--- src/rtl/counter_cascade_pkg.sv ---
// Shared constants and helpers for the cascaded modulo counter.
package counter_cascade_pkg;

  localparam int unsigned DEF_STAGES   = 4;
  localparam int unsigned DEF_BIT      = 4;
  localparam int unsigned DEF_BASE     = 10;
  localparam int unsigned DEF_TOP_BASE = 10;

  // Modulus of stage i: the most significant stage may use a different base.
  function automatic int unsigned base_of(input int unsigned i,
                                          input int unsigned stages,
                                          input int unsigned base,
                                          input int unsigned top_base);
    return (i == stages - 1) ? top_base : base;
  endfunction

  // LSB position of stage i inside a packed digit vector.
  function automatic int unsigned digit_lsb(input int unsigned i,
                                            input int unsigned bits);
    return i * bits;
  endfunction

endpackage

--- src/rtl/counter_cascade_stage.sv ---
// One modulo-base digit of the cascade: registered digit plus combinational terminal flag.
module counter_cascade_stage
  import counter_cascade_pkg::*;
#(
  parameter int unsigned P_BIT = DEF_BIT
) (
  input  logic             clk,
  input  logic             reset,
  input  logic             step_in,
  input  logic             up_dw,
  input  logic             clear,
  input  logic             load,
  input  logic [P_BIT-1:0] load_digit,
  input  logic [P_BIT:0]   base,
  output logic [P_BIT-1:0] digit,
  output logic             terminal
);

  localparam int unsigned BASE_W = P_BIT + 1;

  logic [P_BIT-1:0] digit_q;
  logic [P_BIT-1:0] digit_d;
  logic [P_BIT-1:0] max_digit;

  assign max_digit = P_BIT'(base - BASE_W'(1));

  // Out-of-range loaded digits count as terminal when going up so they wrap to 0.
  assign terminal = up_dw ? (digit_q >= max_digit) : (digit_q == '0);

  always_comb begin
    digit_d = digit_q;
    if (clear) begin
      digit_d = '0;
    end else if (load) begin
      digit_d = load_digit;
    end else if (step_in) begin
      if (up_dw) begin
        digit_d = terminal ? '0 : digit_q + P_BIT'(1);
      end else begin
        digit_d = terminal ? max_digit : digit_q - P_BIT'(1);
      end
    end
  end

  always_ff @(posedge clk or posedge reset) begin
    if (reset) begin
      digit_q <= '0;
    end else begin
      digit_q <= digit_d;
    end
  end

  assign digit = digit_q;

endmodule

--- src/rtl/counter_cascade.sv ---
// Multi-digit cascaded modulo up/down counter with clear, parallel load and wrap strobes.
// Define COUNTER_CASCADE_SAT_EN to hold the count at its limit instead of wrapping.
module counter_cascade
  import counter_cascade_pkg::*;
#(
  parameter int unsigned P_STAGES   = DEF_STAGES,
  parameter int unsigned P_BIT      = DEF_BIT,
  parameter int unsigned P_BASE     = DEF_BASE,
  parameter int unsigned P_TOP_BASE = DEF_TOP_BASE
) (
  input  logic                      clk,
  input  logic                      reset,
  input  logic                      enable,
  input  logic                      up_dw,
  input  logic                      clear,
  input  logic                      load,
  input  logic [P_STAGES*P_BIT-1:0] load_value,
  output logic [P_STAGES*P_BIT-1:0] count,
  output logic [P_STAGES-1:0]       stage_carry,
  output logic                      carry
);

  localparam int unsigned BASE_W = P_BIT + 1;

  logic [P_STAGES-1:0] term;
  logic [P_STAGES-1:0] step;
  logic                hold;

`ifdef COUNTER_CASCADE_SAT_EN
  // Every stage would wrap this cycle: freeze the count, keep the strobes.
  assign hold = enable & (&term);
`else
  assign hold = 1'b0;
`endif

  for (genvar i = 0; i < P_STAGES; i++) begin : g_stage
    localparam logic [P_STAGES-1:0] LOW_MASK = P_STAGES'((64'd1 << i) - 64'd1);
    localparam int unsigned         LSB      = digit_lsb(i, P_BIT);

    // Stage i steps when every lower stage is terminal (mask selects stages 0..i-1).
    assign step[i] = enable & (&(term | ~LOW_MASK));

    assign stage_carry[i] = step[i] & term[i] & ~clear & ~load & ~reset;

    counter_cascade_stage #(
      .P_BIT (P_BIT)
    ) u_stage (
      .clk        (clk),
      .reset      (reset),
      .step_in    (step[i] & ~hold),
      .up_dw      (up_dw),
      .clear      (clear),
      .load       (load),
      .load_digit (load_value[LSB +: P_BIT]),
      .base       (BASE_W'(base_of(i, P_STAGES, P_BASE, P_TOP_BASE))),
      .digit      (count[LSB +: P_BIT]),
      .terminal   (term[i])
    );
  end

  assign carry = stage_carry[P_STAGES-1];

endmodule

--- config.mk ---
export PLATFORM = asap7
export DESIGN_NAME = counter_cascade
export DESIGN_NICKNAME = d
export VERILOG_FILES = /design/src/rtl/counter_cascade_pkg.sv /design/src/rtl/counter_cascade_stage.sv /design/src/rtl/counter_cascade.sv
export SDC_FILE = /design/constraint.sdc
export NUM_CORES = 1
export LEC_CHECK = 0
export ABC_AREA = 0
export BUFFER_PORTS_ARGS = -buffer_cell BUFx2_ASAP7_75t_R
export CAP_MARGIN = 20
export CORE_MARGIN = 2
export CORE_UTILIZATION = 50
export CORNER = BC
export CTS_BUF_LIST = BUFx8_ASAP7_75t_R
export CTS_CLUSTER_SIZE = 25
export DETAILED_ROUTE_END_ITERATION = 8
export PLACE_DENSITY_LB_ADDON = 0.12
export SYNTH_ARGS = -nofsm -noshare
export SYNTH_HDL_FRONTEND = slang
export SYNTH_HIERARCHICAL = 1
export SYNTH_MINIMUM_KEEP_SIZE = 0
export SYNTH_SLANG_ARGS = --single-unit
--- constraint.sdc ---
# times in ps, capacitances in fF
create_clock -name clk -period 370 [get_ports clk]
set_clock_uncertainty 10 [all_clocks]
set_input_delay 18.5 -clock clk [delete_from_list [all_inputs] [get_ports clk]]
set_output_delay 18.5 -clock clk [all_outputs]
set_load 1 [all_outputs]
==> flow_summary.toml, run 1 <==
[power_and_ir_drop]
ir_drop_uv = 1510
power_uw = 276
power_density_nw_per_um2 = 6520
leakage_uw = 0.0239

[timing]
worst_slew_margin_rel_pct = 64.7
setup_violations = 0
final.setup.tns_ps = 0
whs_ps = 4.66
drv_slew = 0
period_share_pct = 82.8
worstMarginPinSlew_ps = 113
finalHoldViolations = 0
fmax_mhz = 3260
rsz0062_at_grt = "no"
min_period_ps = 306

[routing]
drt_iter0_drc = 71
dr.pass1.iters = 4
drt-m2-wl_um = 293
totalWireLength_um = 744
routedWlPerCell_um = 1.57
dr_wl_m4_um = 71
drc_errors = 0
route.m3.wl_um = 357
vias_per_cell = 6.16
vias = 2928
antenna_left = 0

[floorplan]
die_x_um = 12.3
io_pins = 43
die_y_um = 12.3
num_rows = 30
die_area_um2 = 152
fp.coreArea_um2 = 66.9
start_util_pct = 52.1

[placed_design]
finalWeightedCongestion = 0.588
dp_hpwl_um = 609
io_buffer_count = 42

[setup_path]
cp_max_fo = 8
cp_data_required_time_ps = 342
slowest_delay_ps = 59
cpMostUsedCell = "OA211x2"
r2r_setup_slack_ps = 89
end_kind = "primary output"
worstPathArrival_ps = 278
reg2reg_to = "g_stage[2].u_stage/digit[2]$_DFFE_PP0P_"
crit_chain = "INVx3, NAND2x1, OA211x2, OA211x2, OA31x2, INVx1, AND4x2, AND3x2, BUFx2"
start_kind = "flip-flop"
path_class = "flip-flop to primary output"
r2r-start = "g_stage[0].u_stage/digit[2]$_DFFE_PP0P_"
worstRegToRegCells = 10
critPathSlowestCell = "DFFASRHQNx1"
crit_path_end = "carry"
crit_start = "g_stage[0].u_stage/digit[2]$_DFFE_PP0P_"

[global_routing]
track_usage_pct = 5.82
grt_max_degree = 38
grt_pass1_wl_um = 1200
grt_pass1_vias = 2701
grt-ovfl-total = 0

[status]
status = "completed"

[min_path]
min-delay-start = "load_value[12]"
min_path_cells = 3
hp-class = "input pin to flip-flop"

[synthesis]
synth-seq-area-share_pct = 17.4
synth_cell_types = 29
async_flop_share_pct = 100
synth_area_leaders = "DFFASRHQNx1 17%, OA211x2 8.0%, XNOR2x2 7.4%"
synth_area_per_cell_um2 = 0.111
synth_top_area_cell = "DFFASRHQNx1"
synth-seq-cells = 16
synth_ff_type = "DFFASRHQNx1"
synth_top_area_share_pct = 17.4
synth_area_um2 = 34.9
synthCells = 315
yosys-top-cells-count = "40 x INVx1, 28 x OR3x1, 24 x NAND2x1, 24 x OA211x2"
yosysWarningCount = 36
yosysMostFrequentCell = "INVx1"

[final_layout]
syn_to_final_growth_pct = 21.3
diodes = 0
largest_reg_flops = 16
final_layout_size_suffix_gt1_share_pct = 34.9
layout.nets = 439

[cts]
clock-sinks = 16
clkTransAtPathRegs_ps = 11
htree_num_levels = 1
ctsResizeCount = 0
root_buffer = "BUFx8"
clock_path_buffers = 2
cts_made_buffers = 3
hold_buffers = 2
post-cts-setup-buffer-count = 0
cts_tree = "built"
clk_latency_ps = 34

[flow_run]
drv_cap = 0
-- area by class of cell --
type / count / area (µm²)
timing repair buffer: 44 / 3.21
clock buffer: 3 / 0.525
tap: 60 / 1.75
multi-input combinational: 236 / 25.5
tie: 72 / 3.15
inverter: 44 / 2.04
fill: 438 / 24.6
sequential: 16 / 6.07
-- critical path, delay by kind of cell (launching register included) --
family	cells	cell delay, ps
and+or+nand+nor	3	69
AOI/OAI and AO/OA	3	71
buffers and inverters	3	42
DFF	1	59
-- report_power, final --
part / switching [µW] / total, µW / internal, µW
clock network: 22.1 / 58.8 / 36.8
logic: 70.2 / 154 / 84.3
registers: 11.5 / 62.5 / 51.0
-- cell families (layout without fill, tap and decap cells) --
group / count (synthesis) / after routing / synth area share (%)
and+or+nand+nor: 116 / 116 / 29.6
AOI/OAI and AO/OA: 92 / 92 / 30.4
buffers and inverters: 57 / 91 / 8.57
xor gates and xnor gates: 28 / 28 / 13.2
DFF: 16 / 16 / 17.4
other: 6 / 72 / 0.753
-- cells in the final DEF (no fill, tap or decap), drive strengths merged, types with 5 or more instances in the layout --
master / synthesis / final
XOR2: 8 / 8
XNOR2: 20 / 20
AND4: 5 / 5
AND3: 18 / 18
NOR2: 16 / 16
AO21: 28 / 28
NAND2: 24 / 24
OAI22: 8 / 8
TIEHI: 5 / 36
AND2: 20 / 20
INV: 44 / 44
DFFASRHQN: 16 / 16
OR3: 28 / 28
OA21: 12 / 12
AO32: 8 / 8
BUF: 13 / 47
OA211: 24 / 24
TIELO: 1 / 36
-- routing by layer --
| metal | part of all wire (%) | track usage (%) |
|---|---|---|
| M7 | 0 | 0 |
| M6 | 0 | 0 |
| M5 | 3.0 | 1.16 |
| M4 | 9.5 | 1.81 |
| M3 | 48 | 12.1 |
| M2 | 39 | 13.0 |
-- worst min-delay path by stage --
stage                                         endpoint  slack (ps)
4_1_cts        g_stage[3].u_stage/digit[0]$_DFFE_PP0P_           5
5_1_grt        g_stage[3].u_stage/digit[1]$_DFFE_PP0P_           5
3_5_place_dp   g_stage[0].u_stage/digit[0]$_DFFE_PP0P_          25
6_report       g_stage[3].u_stage/digit[0]$_DFFE_PP0P_           5
2_1_floorplan  g_stage[0].u_stage/digit[0]$_DFFE_PP0P_           4
3_3_place_gp   g_stage[0].u_stage/digit[0]$_DFFE_PP0P_          25
-- metrics by stage --
step                      cells  worst slack, ps  util, %  instance area (µm²)
after CTS                   475             64.2     63.2                 42.3
after detailed placement    470             92.1     62.2                 41.6
final                       475             63.6     63.2                 42.3
after global placement      470             92.6     62.2                 41.6
after global routing        475             54.9     63.2                 42.3
after floorplan             381              104        -                 37.7
No activity file was read; power rests on OpenSTA's default activity.
==> run 2, diff against run 1 <==
==> constraint.sdc (replaced) <==
# times in ps, capacitances in fF
create_clock -name clk -period 253 [get_ports clk]
set_clock_uncertainty 10 [all_clocks]
set_input_delay 12.65 -clock clk [delete_from_list [all_inputs] [get_ports clk]]
set_output_delay 12.65 -clock clk [all_outputs]
set_load 1 [all_outputs]
==> run 2 against run 1 <==
The run now ends with setup timing unresolved; first-iteration DRC count is 89% higher; cell count up 7.2%; worst hold slack lost 4.3 ps; count of clock-buffer cells in the layout stayed put; clock power up 45%; register-to-register slack worse by 100 ps; sequential share of layout area down 1.1 points; critical path depth stayed put; design area grew 8.2%; non-clock buffer count up 34; setup slack lost 77 ps.
==> flow_summary.toml, run 2 (synthesized netlist as in run 1, its figures left out) <==
[routing]
dr.pass1.iters = 4
antenna_left = 0
totalWireLength_um = 799
routedWlPerCell_um = 1.57
drt-m2-wl_um = 296
drt_iter0_drc = 134
dr_wl_m4_um = 80
route.m3.wl_um = 390
drc_errors = 0
vias = 3129
vias_per_cell = 6.15

[setup_path]
cp_data_required_time_ps = 230
cp_max_fo = 3
critPathSlowestCell = "DFFASRHQNx1"
path_buf_inv = 3
end_kind = "primary output"
cpMostUsedCell = "OA211x2"
crit_chain = "INVx3, NAND2x1, OA211x2, OA211x2, OA31x2, INVx2, AND4x2, AND3x4, BUFx3"
crit_family = "compound AO/OA/AOI/OAI gates"
worstPathArrival_ps = 243
start_kind = "flip-flop"
slowest_delay_ps = 51
path_class = "flip-flop to primary output"

[timing]
period_share_pct = 105
drv_slew = 0
worst_slew_margin_rel_pct = 65.9
worstMarginPinSlew_ps = 109
finalHoldViolations = 0
setup_violations = 13
rsz0062_at_grt = "yes"
min_period_ps = 266
fmax_mhz = 3760
fin_ws_ps = -13.0
final.setup.tns_ps = -127

[global_routing]
grt.busiest_layer = "M2"
grt_pass1_wl_um = 1260
grt_pass1_vias = 2825
grt-ovfl-total = 0
track_usage_pct = 6.13
grt_max_degree = 38
m2_usage_pct = 13.4
m4_usage_pct = 1.47
grt_use_m3_pct = 12.9

[cts]
cts_tree = "built"
clock-sinks = 16
htree_num_levels = 1
clock_path_buffers = 2
clkTransAtPathRegs_ps = 10
clk_latency_ps = 33
cts_made_buffers = 3
root_buffer = "BUFx8"

[floorplan]
fp.coreArea_um2 = 66.9
start_util_pct = 52.1
io_pins = 43
die_area_um2 = 152
die_y_um = 12.3
num_rows = 30
die_x_um = 12.3

[final_layout]
largest_reg_flops = 16
layout_commonest_cell = "BUFx2"
diodes = 0
final_util_pct = 68.3
final_layout_size_suffix_gt1_share_pct = 40.8
syn_to_final_growth_pct = 31.2
layout.nets = 473
final_cell_mix = "44 x BUFx2, 38 x INVx1, 36 x TIEHIx1, 36 x TIELOx1, 32 x BUFx3"
fillers = 444

[power_and_ir_drop]
power_uw = 435
leakage_uw = 0.0275
power_density_nw_per_um2 = 9510
ir_drop_uv = 2740

[placed_design]
dp_hpwl_um = 645
io_buffer_count = 42
finalWeightedCongestion = 0.618

[flow_run]
drv_cap = 0

[status]
status = "complete, but fails checks"
violations = "setup timing"

[min_path]
hp-class = "input pin to flip-flop"
-- run 2: cell count changes in the layout (fill, tap and decap cells not counted), moves of 2 or more --
cell and change:
BUFx6f +2, INVx2 +2, INVx1 -2, AND3x4 +2, BUFx3 +32
-- run 2: metrics by stage --
step                      area [µm²]  worst slack (ps)  hold slack, ps  cells
final                           45.7             -13.0           0.351    509
after global routing            45.7             -19.1           0.179    509
after CTS                       44.7             -15.4          0.0589    502
after detailed placement        43.6             -2.09            19.0    492
after global placement          43.6           -0.0417            18.7    492
after floorplan                 37.8             -8.72           -2.09    381
-- run 2: per-layer routing --
layer | vias to the layer above | share of wire (%)
M1 | 1273 | -
M2 | 1638 | 37
M3 | 193 | 49
M4 | 25 | 10
M5 | 0 | 4.0
M6 | 0 | 0
M7 | - | 0
-- run 2: worst register-to-register path: cells and delay by family (launching register included) --
kind / cells / stage delay, ps
AOI/OAI and AO/OA: 5 / 108
buffers and inverters: 3 / 36
DFF: 1 / 51
and+or+nand+nor: 3 / 48
-- run 2: what timing repair did --
| action | in CTS | in global routing |
|---|---|---|
| pin swaps | 5 | 6 |
| setup buffers | 2 | 6 |
| endpoints found under the setup margin | 9 | 14 |
| resized for setup | 3 | 6 |
| endpoints found under the hold margin | 19 | 1 |
| hold buffers | 5 | 1 |
-- run 2: area by class of cell --
class                   count  area, µm²  area share [%]
inverters                  44       2.07            4.53
tie cells                  72       3.15            6.89
flip-flops and latches     16       6.07            13.3
clock buffers               3      0.525            1.15
repair buffers             78       6.30            13.8
well taps                  60       1.75            3.83
multi-input cells         236       25.9            56.6
-- run 2: final timing paths --
check                           slack (ps)                                       to                                    start  cells after the start
worst min-delay path                   0.4  g_stage[2].u_stage/digit[0]$_DFFE_PP0P_                            load_value[8]                      3
worst min register to register          68  g_stage[3].u_stage/digit[0]$_DFFE_PP0P_  g_stage[3].u_stage/digit[0]$_DFFE_PP0P_                      2
min in group asynchronous                1  g_stage[2].u_stage/digit[1]$_DFFE_PP0P_                                    reset                      4
worst max-delay path                   -13                           stage_carry[3]  g_stage[1].u_stage/digit[2]$_DFFE_PP0P_                      9
max in group asynchronous              217  g_stage[1].u_stage/digit[3]$_DFFE_PP0P_                                    reset                      4
worst max register to register         -13  g_stage[3].u_stage/digit[3]$_DFFE_PP0P_  g_stage[1].u_stage/digit[2]$_DFFE_PP0P_                     11
-- run 2: power breakdown --
part	switching [µW]	total, µW	internal, µW
clock	31.4	85.1	53.8
sequential	10.2	84.7	74.5
combinational	118	265	147
total	160	435	275
